`config.mk`:
```
export PLATFORM = ihp-sg13g2
export DESIGN_NAME = imem_boot_ctrl
export DESIGN_NICKNAME = d
export VERILOG_FILES = /design/src/rtl/imem_pkg.sv /design/src/rtl/imem_boot_ctrl.sv
export SDC_FILE = /design/constraint.sdc
export NUM_CORES = 1
export LEC_CHECK = 0
export BUFFER_PORTS_ARGS = -buffer_cell sg13g2_buf_2
export CAP_MARGIN = 20
export CORE_UTILIZATION = 55
export DETAILED_ROUTE_END_ITERATION = 12
export GPL_TIMING_DRIVEN = 0
export PLACE_DENSITY = 0.94
export SLEW_MARGIN = 10
export SYNTH_ARGS = -nofsm -noshare
export SYNTH_HDL_FRONTEND = slang
export SYNTH_SLANG_ARGS = --single-unit
```
`constraint.sdc`:
```
create_clock -name clk -period 1.4 [get_ports clk]
set_input_delay 0 -clock clk [delete_from_list [all_inputs] [get_ports clk]]
set_output_delay 0 -clock clk [all_outputs]
set_load 0.1 [all_outputs]
```
`src/rtl/imem_pkg.sv`:
```
// Shared types and sizing for the instruction-memory boot controller.
// Holds the controller state encoding and the memory geometry constants.
package imem_pkg;

  localparam int ADDR_W      = 6;
  localparam int DATA_W      = 32;
  localparam int MAX_WORDS   = 16;
  localparam int WORD_STRIDE = 4;

  typedef enum logic [1:0] {
    LOAD  = 2'd0,
    RUN   = 2'd1,
    HALT  = 2'd2,
    ERROR = 2'd3
  } state_t;

endpackage

```
`src/rtl/imem_boot_ctrl.sv`:
```
// Boot loader and fetch-ownership controller for the instruction memory.
// Ports: clk/rst_n, ld_* valid/ready load stream, halt_req/reload_req,
// cpu_pc fetch address, cpu_rst_n core reset, mem_* memory port,
// state_o/words_loaded/err status.
module imem_boot_ctrl #(
  parameter int ADDR_W    = imem_pkg::ADDR_W,
  parameter int DATA_W    = imem_pkg::DATA_W,
  parameter int MAX_WORDS = imem_pkg::MAX_WORDS
) (
  input  logic              clk,
  input  logic              rst_n,
  input  logic              ld_valid,
  output logic              ld_ready,
  input  logic [DATA_W-1:0] ld_data,
  input  logic              ld_last,
  input  logic              halt_req,
  input  logic              reload_req,
  input  logic [ADDR_W-1:0] cpu_pc,
  output logic              cpu_rst_n,
  output logic              mem_we,
  output logic [ADDR_W-1:0] mem_addr,
  output logic [DATA_W-1:0] mem_wdata,
  output logic [1:0]        state_o,
  output logic [4:0]        words_loaded,
  output logic              err
);

  import imem_pkg::*;

  localparam logic [ADDR_W-1:0] STRIDE =
    ADDR_W'(WORD_STRIDE);
  localparam logic [ADDR_W-1:0] LAST_ADDR =
    ADDR_W'((MAX_WORDS - 1) * WORD_STRIDE);

  state_t            state;
  logic [ADDR_W-1:0] wptr;
  logic [ADDR_W-1:0] addrReg;
  logic              drain;
  logic              drainErr;
  logic              accept;

  assign accept  = ld_valid & ld_ready;
  assign state_o = state;

  // Fetch path bypasses the register so RUN stays single-cycle.
  assign mem_addr = (state == RUN) ? cpu_pc : addrReg;

  always_ff @(posedge clk) begin
    if (!rst_n) begin
      state        <= LOAD;
      wptr         <= '0;
      addrReg      <= '0;
      words_loaded <= '0;
      ld_ready     <= 1'b1;
      mem_we       <= 1'b0;
      mem_wdata    <= '0;
      cpu_rst_n    <= 1'b0;
      err          <= 1'b0;
      drain        <= 1'b0;
      drainErr     <= 1'b0;
    end else begin
      mem_we <= 1'b0;
      unique case (state)
        LOAD: begin
          // drain: the final write is on the port this cycle
          if (drain) begin
            drain <= 1'b0;
            if (drainErr) begin
              state <= ERROR;
              err   <= 1'b1;
            end else begin
              state     <= RUN;
              cpu_rst_n <= 1'b1;
            end
          end else if (accept) begin
            mem_we       <= 1'b1;
            addrReg      <= wptr;
            mem_wdata    <= ld_data;
            wptr         <= wptr + STRIDE;
            words_loaded <= words_loaded + 5'd1;
            if (ld_last || wptr == LAST_ADDR) begin
              drain    <= 1'b1;
              drainErr <= !ld_last;
              ld_ready <= 1'b0;
            end
          end
        end
        RUN: begin
          // Track the PC so HALT/ERROR hold the last fetch address.
          addrReg <= cpu_pc;
          if (cpu_pc[1:0] != 2'b00) begin
            state     <= ERROR;
            err       <= 1'b1;
            cpu_rst_n <= 1'b0;
          end else if (halt_req) begin
            state     <= HALT;
            cpu_rst_n <= 1'b0;
          end
        end
        HALT, ERROR: begin
          if (reload_req) begin
            state        <= LOAD;
            wptr         <= '0;
            words_loaded <= '0;
            ld_ready     <= 1'b1;
            err          <= 1'b0;
          end
        end
      endcase
    end
  end

endmodule

```
==> results of run 1 <==
-- per-layer routing --
metal,up-vias,track usage
Metal5,-,0
Metal4,4,0.008610
Metal3,114,0.1271
Metal2,1218,0.3064
Metal1,1311,-
-- kinds of logic after synthesis --
group	count (synthesis)
AO/OA/AOI/OAI	59
other	1
multiplexers	8
buffers and inverters	26
XOR/XNOR	6
AND/OR/NAND/NOR	112
flip-flops	55
-- what timing repair did --
| item | 4_1_cts | 5_1_grt |
|---|---|---|
| setup buffers | 1 | 3 |
| endpoints found under the hold margin | 38 | 0 |
| endpoints found under the setup margin | 45 | 35 |
| pin swaps | 1 | 1 |
| hold buffers | 37 | 0 |
| gates resized for setup | 28 | 16 |
-- per-stage QoR --
step | util | instance area (µm²) | instances | power [mW]
floorplan | - | 5069 | 321 | 2.955
global placement | 0.7099 | 5904 | 413 | 3.135
detailed placement | 0.7256 | 6035 | 431 | 3.180
CTS | 0.8296 | 6900 | 479 | 3.832
global route | 0.8436 | 7016 | 482 | 3.998
finish | 0.8436 | 7016 | 482 | 3.875
-- sequential cells by signal, summed over array words and instances (netlist names) --
register and flops:
addrReg 6, cpu_rst_n 1, drain 1, drainErr 1, err 1, ld_ready 1
mem_wdata 32, mem_we 1, state_o 2, words_loaded 5, wptr 4
-- cell type report --
type	instances	area, µm²
plain buffers	17	252.2
clock buffers	9	130.6
clock inverters	1	5.443
fillers	291	1301
inverters	9	48.99
multi-input cells	185	1702
flip-flops and latches	55	2698
tie cells	55	399.2
repair buffers	151	1780
-- cells in the mapped netlist (all sizes together) --
cell type | count | area share
a221oi | 3 | 0.0093
nor2b | 3 | 0.0058
nand3b | 1 | 0.0027
a21oi | 39 | 0.076
nor2 | 14 | 0.022
and2 | 4 | 0.0078
xnor2 | 6 | 0.019
or2 | 2 | 0.0039
nand2 | 73 | 0.11
inv | 9 | 0.010
nand2b | 3 | 0.0058
a22oi | 6 | 0.014
a21o | 1 | 0.0027
nor4 | 2 | 0.0047
o21ai | 10 | 0.019
nand3 | 2 | 0.0039
and3 | 1 | 0.0027
dfrbpq | 55 | 0.58
tiehi | 1 | 0.0016
mux2 | 8 | 0.031
nor3 | 6 | 0.012
buf | 17 | 0.054
or3 | 1 | 0.0027
-- critical path, stage by stage, from the launching register on --
cell and delay [ps]:
sg13g2_dfrbpq_2 200, sg13g2_buf_8 70, sg13g2_buf_4 90, sg13g2_or2_1 110
sg13g2_buf_4 80, sg13g2_buf_8 80, sg13g2_nor2_2 80, sg13g2_buf_8 90
sg13g2_buf_8 80, sg13g2_buf_8 70, sg13g2_buf_4 110, sg13g2_nand2_1 90
sg13g2_a21oi_2 80
-- where the power goes --
part	internal, mW	total (mW)	switching [mW]
combinational	0.354	1.01	0.652
clock	0.240	0.566	0.326
sequential	2.26	2.30	0.0432
-- worst paths after layout --
kind,start,endpoint,slack (ps),cells after the start
worst min register to register,err,err,300,2
worst min-delay path,cpu_pc[3],addrReg[3],30,3
worst max register to register,state_o[1],mem_wdata[18],50,12
worst max-delay path,state_o[1],mem_wdata[18],50,12
==> impl_metrics.ini, run 1 <==
[min_path]
worst_hold_class = in2reg

[route]
dr.first_iter.drc_count = 317
ant_nets = 0
dr.max_layer_used = Metal5
dr_total_vias = 2647
routedWlPerCell_um = 25.57
finalWirelength_mm = 12.33
initial_drt_pass_iterations = 4
routedLengthmetal2_mm = 7.168
wl_metal4_um = 846
via_per_inst = 5.492
wl_metal3_mm = 4.308
drc = 0

[global_routing]
vias_in_the_first_global_route = 2662
global_route.usage.total = 0.1045
total_global_routing_overflow = 0
grt_start_max_net_pins = 9
antenna_found_initial = 0
grt_first_pass_wirelength_mm = 18.41

[setup_path]
timing.setup.critical_path_class = reg2reg
cp-start-kind = flip-flop
worst-endpoint-arrival_ps = 1450
critical_path.endpoint_type = flip-flop
crit_fanout = 8
cp_data_required_time_ps = 1500

[die]
die-height_um = 127.2
placementRows = 24
tapCellCount = 0
die_w_um = 127.2
ioPinCount = 93
core_region_area_um2 = 8317
dieArea_um2 = 16180
initial_utilization = 0.5624

[outcome]
outcome = completed

[flow_run]
drv.max_cap_violation_count = 0

[clock_network]
clock_tree_sinks = 55
cts.clk_slew.worst_paths_ps = 50
h-tree-depth = 3
clk_latency_ps = 230
tritoncts.num_buffers = 9
root_buffer = sg13g2_buf_4
cts_tree = built
cts_buffer_depth = 2

[layout]
layout_commonest_cell = sg13g2_buf_2
layout.cells.most_common_list = 92 x sg13g2_buf_2, 71 x sg13g2_nand2_1, 55 x sg13g2_tiehi
final_layout_size_suffix_gt1_frac = 0.2780
number_of_diodes = 0
area_growth_pct = 50.00
fin_nets = 527

[sta]
timing.max_slew.rel_slack = 0.7997
rsz_0062_raised_after_global_routing = yes
max_fanout_violation_count = 0
timing.clock.skew_ps = 6.378
max_freq_ghz = 0.7399
fin_ws_ps = 48.53
totalNegativeSetupSlack_ps = 0
finalCritPeriodShare = 0.9653
timing.final.setup_violations = 0
final-hold-violation-count = 0
layout_min_cycle_time_ps = 1351
hold_ws_ps = 32.45
worst_margin_pin_slew_ps = 502.2
slew_viol_final = 0

[yosys]
synth.avg_cell_area_um2 = 17.52
synth_xor_xnor_area_share = 0.01862
area_fraction_in_compound_gates_after_synthesis = 0.1210
post_synth_num_cell_types = 27
synth_comb_area_leader = simple AND/OR/NAND/NOR gates
syn_area_um2 = 4678
synthesis.instances = 267
sequential_area_share_after_synthesis = 0.5761
post_synthesis_simple_gate_area_fraction = 0.1874
synth.area.mux_share = 0.03103
synth.yosys.warnings = 1
synth.ff_latch_count = 55

[power]
p_leak_nw = 143.9
vdd_drop_max_mv = 5.295
power_density_nw_per_um2 = 552.3

[place]
io_buffers = 92
hpwl_mm = 8.430
dpl_worst_slack_ps = -458.3
gpl.final_weighted_congestion = 0.5043
Note: power is estimated with default switching activity, not from simulation.
==> run 2, diff against run 1 <==
- CTS_BUF_LIST: default -> sg13g2_buf_8
- TNS_END_PERCENT: default -> 5
==> run 2 against run 1 <==
  * Fmax up 0.93%
  * Global-route usage down 0.87 points
  * Register-to-register slack about the same
  * Critical path type unchanged
  * Largest power group unchanged
  * Routed wire length down 10%
  * Largest cell class unchanged
  * Non-clock buffer count down 18
==> impl_metrics.ini, run 2 (synthesized netlist as in run 1, its figures left out) <==
[die]
die-height_um = 127.2
core_region_area_um2 = 8317
initial_utilization = 0.5624
die_w_um = 127.2
tapCellCount = 0
placementRows = 24
ioPinCount = 93
dieArea_um2 = 16180

[clock_network]
h-tree-depth = 3
tritoncts.num_buffers = 9
clk_latency_ps = 170
cts.clk_slew.worst_paths_ps = 30
root_buffer = sg13g2_buf_8
clock_tree_sinks = 55
cts_tree = built
cts_buffer_depth = 2

[setup_path]
critPathBufInv = 8
slowest_delay_ps = 190
cpLargestDelayFamily = buffers and inverters
critical_path.endpoint_type = flip-flop
timing.setup.critical_path_class = reg2reg
crit_fanout = 8
cp_data_required_time_ps = 1440
critical_path.slowest_cell = sg13g2_dfrbpq_2
cp-start-kind = flip-flop
cp_cell_sequence = buf_8, buf_4, or2_1, buf_4, buf_8, nor2_2, buf_8, buf_8, buf_8, buf_4, nand2_1, a21oi_1
setup.reg_to_reg.worst_slack_ps = 60
worst-endpoint-arrival_ps = 1380
critical-path-top-cell-by-count = sg13g2_buf_8

[sta]
finalCritPeriodShare = 0.9564
timing.clock.skew_ps = 4.103
timing.final.setup_violations = 0
worst_margin_pin_slew_ps = 552.4
max_freq_ghz = 0.7468
timing.max_slew.rel_slack = 0.7797
totalNegativeSetupSlack_ps = 0
max_fanout_violation_count = 0
final-hold-violation-count = 0
slew_viol_final = 0
layout_min_cycle_time_ps = 1339

[route]
via_per_inst = 5.500
ant_nets = 0
dr.first_iter.drc_count = 291
routedWlPerCell_um = 23.87
finalWirelength_mm = 11.08
dr_total_vias = 2552
initial_drt_pass_iterations = 5
drc = 0

[layout]
area_growth_pct = 44.61
largest_register_ffs = 32
largest-register = mem_wdata
layout.cell_area.non_filler_um2 = 6764
number_of_diodes = 0
fin_util = 0.8133
sequential_cell_area_um2 = 2696
final_layout_size_suffix_gt1_frac = 0.2823
largest_registers = mem_wdata (32), addrReg (6), words_loaded (5)
multi_input_comb_area_um2 = 1693
fin_nets = 509
layout_commonest_cell = sg13g2_buf_2
fillCellCount = 327
layout.cells.most_common_list = 94 x sg13g2_buf_2, 72 x sg13g2_nand2_1, 55 x sg13g2_tiehi

[global_routing]
vias_in_the_first_global_route = 2504
grt_start_max_net_pins = 9
grt_first_pass_wirelength_mm = 16.93
antenna_found_initial = 0
total_global_routing_overflow = 0
global_route.usage.total = 0.09582

[place]
hpwl_mm = 8.430
placed_area_um2 = 6035
gpl.final_weighted_congestion = 0.5043
io_buffers = 92

[outcome]
outcome = completed

[power]
power_density_nw_per_um2 = 606.8
vdd_drop_max_mv = 7.412
p_leak_nw = 151.1

[flow_run]
drv.max_cap_violation_count = 0

[min_path]
worst_hold_class = in2reg
==> run 2: changes by cell type in the layout (fill, tap and decap cells not counted), moves of 2 or more <==
cell                  delta
sg13g2_buf_8             +6
sg13g2_buf_4             -8
sg13g2_buf_2             +2
sg13g2_dlygate4sd3_1    -17
==> run 2: final cells by class <==
| cell class | instances | share of cell area |
|---|---|---|
| Buffer | 17 | 0.03729 |
| Clock inverter | 1 | 0.0008047 |
| Clock buffer | 9 | 0.03138 |
| Timing Repair Buffer | 133 | 0.2154 |
| Tie cell | 55 | 0.05901 |
| Multi-Input combinational cell | 185 | 0.2503 |
| Inverter | 9 | 0.007242 |
| Sequential cell | 55 | 0.3986 |
==> run 2: repair_timing <==
item | 4_1_cts | 5_1_grt
setup buffers | 1 | 2
endpoints found under the setup margin | 45 | 33
gates resized for setup | 27 | 9
pin swaps | 1 | 0
hold endpoints to repair | 20 | 0
hold buffers | 20 | 0
==> run 2: worst paths after layout <==
check                       end         from  depth (start not counted)
hold / removal    mem_wdata[28]  ld_data[28]                          3
hold reg to reg             err          err                          2
setup reg to reg   mem_wdata[8]   state_o[1]                         12
setup / recovery   mem_wdata[8]   state_o[1]                         12
==> run 2: power breakdown <==
part,switching [mW],internal (mW),total [mW]
clock network,0.364,0.475,0.840
registers,0.0418,2.27,2.31
logic,0.633,0.320,0.953
==> run 2: layer usage <==
| metal | routed length, µm | vias up | GRT usage |
|---|---|---|---|
| Metal1 | - | 1273 | - |
| Metal5 | 12 | - | 0 |
| Metal2 | 6226 | 1144 | 0.2791 |
| Metal4 | 774 | 5 | 0.004751 |
| Metal3 | 4062 | 130 | 0.1204 |
==> run 2: metrics by stage <==
| step | hold WS [ps] | setup WS, ps | total power, mW | instances |
|---|---|---|---|---|
| 4_1_cts | 0.1918 | 17.14 | 4.090 | 462 |
| 3_3_place_gp | 169.7 | 308.5 | 3.135 | 413 |
| 6_report | 4.732 | 60.98 | 4.105 | 464 |
| 5_1_grt | 2.684 | -35.16 | 4.234 | 464 |
| 2_1_floorplan | 86.39 | 9.661 | 2.955 | 321 |
| 3_5_place_dp | 172.2 | -458.3 | 3.180 | 431 |
==> run 2: worst register-to-register path, stage by stage (launching register included) <==
cell and delay (ps):
sg13g2_dfrbpq_2 190, sg13g2_buf_8 70, sg13g2_buf_4 90, sg13g2_or2_1 110, sg13g2_buf_4 80, sg13g2_buf_8 80, sg13g2_nor2_2 80, sg13g2_buf_8 90
sg13g2_buf_8 80, sg13g2_buf_8 70, sg13g2_buf_4 100, sg13g2_nand2_1 60, sg13g2_a21oi_1 90
==> run 3, diff against run 2 <==
- CORE_UTILIZATION: 55 -> 51
- CTS_BUF_LIST: sg13g2_buf_8 -> default
- PLACE_DENSITY: 0.94 -> 0.88
- SETUP_SLACK_MARGIN: default -> 0.02
- clock period: 1.4 -> 1.5 ns (I/O delays scaled with it)
==> run 3 against run 2 <==
  * Die area grew 5.7%
  * Clock power shrank 37%
  * Routed wire length grew 3.7%
  * Cell area grew 2.2%
  * Non-clock buffer count grew 16
==> impl_metrics.ini, run 3 (synthesized netlist as in run 1, its figures left out) <==
[global_routing]
global_route.usage.total = 0.09249
total_global_routing_overflow = 0
grt_start_max_net_pins = 9
vias_in_the_first_global_route = 2525
antenna_found_initial = 0
grt_first_pass_wirelength_mm = 17.79

[die]
die_w_um = 130.8
placementRows = 24
initial_utilization = 0.5425
die-height_um = 130.8
tapCellCount = 0
ioPinCount = 93
dieArea_um2 = 17100
core_region_area_um2 = 8622

[place]
gpl.final_weighted_congestion = 0.5237
dpl_worst_slack_ps = -285.5
numPlacedInstances = 431
io_buffers = 92
hpwl_mm = 8.445

[clock_network]
clk_latency_ps = 230
cts_tree = built
tritoncts.num_buffers = 9
cts.clk_slew.worst_paths_ps = 50
root_buffer = sg13g2_buf_4
cts_buffer_depth = 2
clock_tree_sinks = 55
h-tree-depth = 3

[outcome]
outcome = completed

[power]
power_density_nw_per_um2 = 517.3
vdd_drop_max_mv = 5.521
p_leak_nw = 163.4
total_power_mw = 3.576

[sta]
timing.max_slew.rel_slack = 0.8408
worst_margin_pin_slew_ps = 399.3
layout_min_cycle_time_ps = 1371
slew_viol_final = 0
finalCritPeriodShare = 0.9142
final-hold-violation-count = 0
rsz_0062_raised_after_global_routing = no
totalNegativeSetupSlack_ps = 0
max_fanout_violation_count = 0
timing.final.setup_violations = 0
fin_ws_ps = 128.7
timing.clock.skew_ps = 5.290
max_freq_ghz = 0.7292

[layout]
area_growth_pct = 47.79
multi_input_comb_area_um2 = 1687
layout_commonest_cell = sg13g2_buf_2
layout.cells.non_filler = 480
largest_registers = mem_wdata (32), addrReg (6), words_loaded (5)
fin_util = 0.8018
layout.cells.most_common_list = 94 x sg13g2_buf_2, 72 x sg13g2_nand2_1, 55 x sg13g2_tiehi
largest_register_ffs = 32
fillCellCount = 344
number_of_diodes = 0
largest-register = mem_wdata
final_layout_size_suffix_gt1_frac = 0.2688
fin_nets = 525
sequential_cell_area_um2 = 2696

[setup_path]
r2r-start = state_o[1]
setup.reg_to_reg.worst_slack_ps = 130
critical_path.endpoint_type = flip-flop
endpoint = mem_wdata[4]
timing.reg2reg.worst_path_depth = 10
cp_data_required_time_ps = 1600
timing.setup.critical_path_class = reg2reg
crit_start = state_o[1]
cp-start-kind = flip-flop
worst-endpoint-arrival_ps = 1470
rr_endpoint = mem_wdata[4]
crit_fanout = 8

[route]
via_per_inst = 5.250
wl_metal3_mm = 4.123
wl_metal4_um = 547
routedWlPerCell_um = 23.92
routedLengthmetal2_mm = 6.810
drc = 0
dr_total_vias = 2520
finalWirelength_mm = 11.48
dr.first_iter.drc_count = 234
dr.max_layer_used = Metal4
initial_drt_pass_iterations = 4
ant_nets = 0

[flow_run]
drv.max_cap_violation_count = 0

[min_path]
worst_hold_class = in2reg
run 3: cell count changes in the layout (fill, tap and decap cells not counted), sizes merged:
cell         before  now
buf             139  138
dlygate4sd3      20   37
run 3: timing repair:
| item | 4_1_cts | 5_1_grt |
|---|---|---|
| pin swaps | 1 | 1 |
| endpoints found under the hold margin | 38 | 0 |
| setup endpoints to repair | 44 | 28 |
| hold buffers | 37 | 0 |
| setup buffers | 0 | 2 |
| resized for setup | 13 | 17 |
run 3: worst min-delay path by stage:
stage / depth (start not counted) / to / startpoint
finish: 3 / addrReg[2] / cpu_pc[2]
global route: 3 / addrReg[2] / cpu_pc[2]
global placement: 3 / mem_wdata[13] / ld_data[13]
detailed placement: 3 / mem_wdata[15] / ld_data[15]
CTS: 3 / addrReg[2] / cpu_pc[2]
floorplan: 1 / drainErr / ld_last
run 3: metal layers:
layer | up-vias | track usage
Metal4 | 0 | 0.001637
Metal5 | - | 0
Metal1 | 1301 | -
Metal2 | 1136 | 0.2736
Metal3 | 83 | 0.1160
run 3: per-stage QoR:
step / area (µm²) / hold slack (ps)
final: 6913 / 15.89
after global routing: 6913 / 6.718
after floorplan: 5069 / 86.39
after detailed placement: 6035 / 172.7
after CTS: 6811 / 15.99
after global placement: 5904 / 169.6
run 3: power breakdown:
| group | total (mW) | internal, mW | switching, mW |
|---|---|---|---|
| logic | 0.898 | 0.309 | 0.589 |
| clock network | 0.528 | 0.224 | 0.305 |
| registers | 2.15 | 2.11 | 0.0403 |
run 3: final cells by class:
| class | instances | share of cell area |
|---|---|---|
| repair buffers | 149 | 0.2449 |
| tie cells | 55 | 0.05774 |
| clock inverters | 1 | 0.0007874 |
| plain buffers | 17 | 0.03648 |
| multi-input cells | 185 | 0.2441 |
| flip-flops and latches | 55 | 0.3900 |
| inverters | 9 | 0.007087 |
| clock buffers | 9 | 0.01890 |
run 3: worst max-delay path: stages, from the launching register on:
cell,delay [ps]
sg13g2_dfrbpq_2,200
sg13g2_buf_8,70
sg13g2_buf_4,100
sg13g2_or2_1,80
sg13g2_buf_4,90
sg13g2_buf_4,110
sg13g2_or2_1,100
sg13g2_buf_2,100
sg13g2_buf_1,170
sg13g2_nand2_1,120
sg13g2_a21oi_1,100
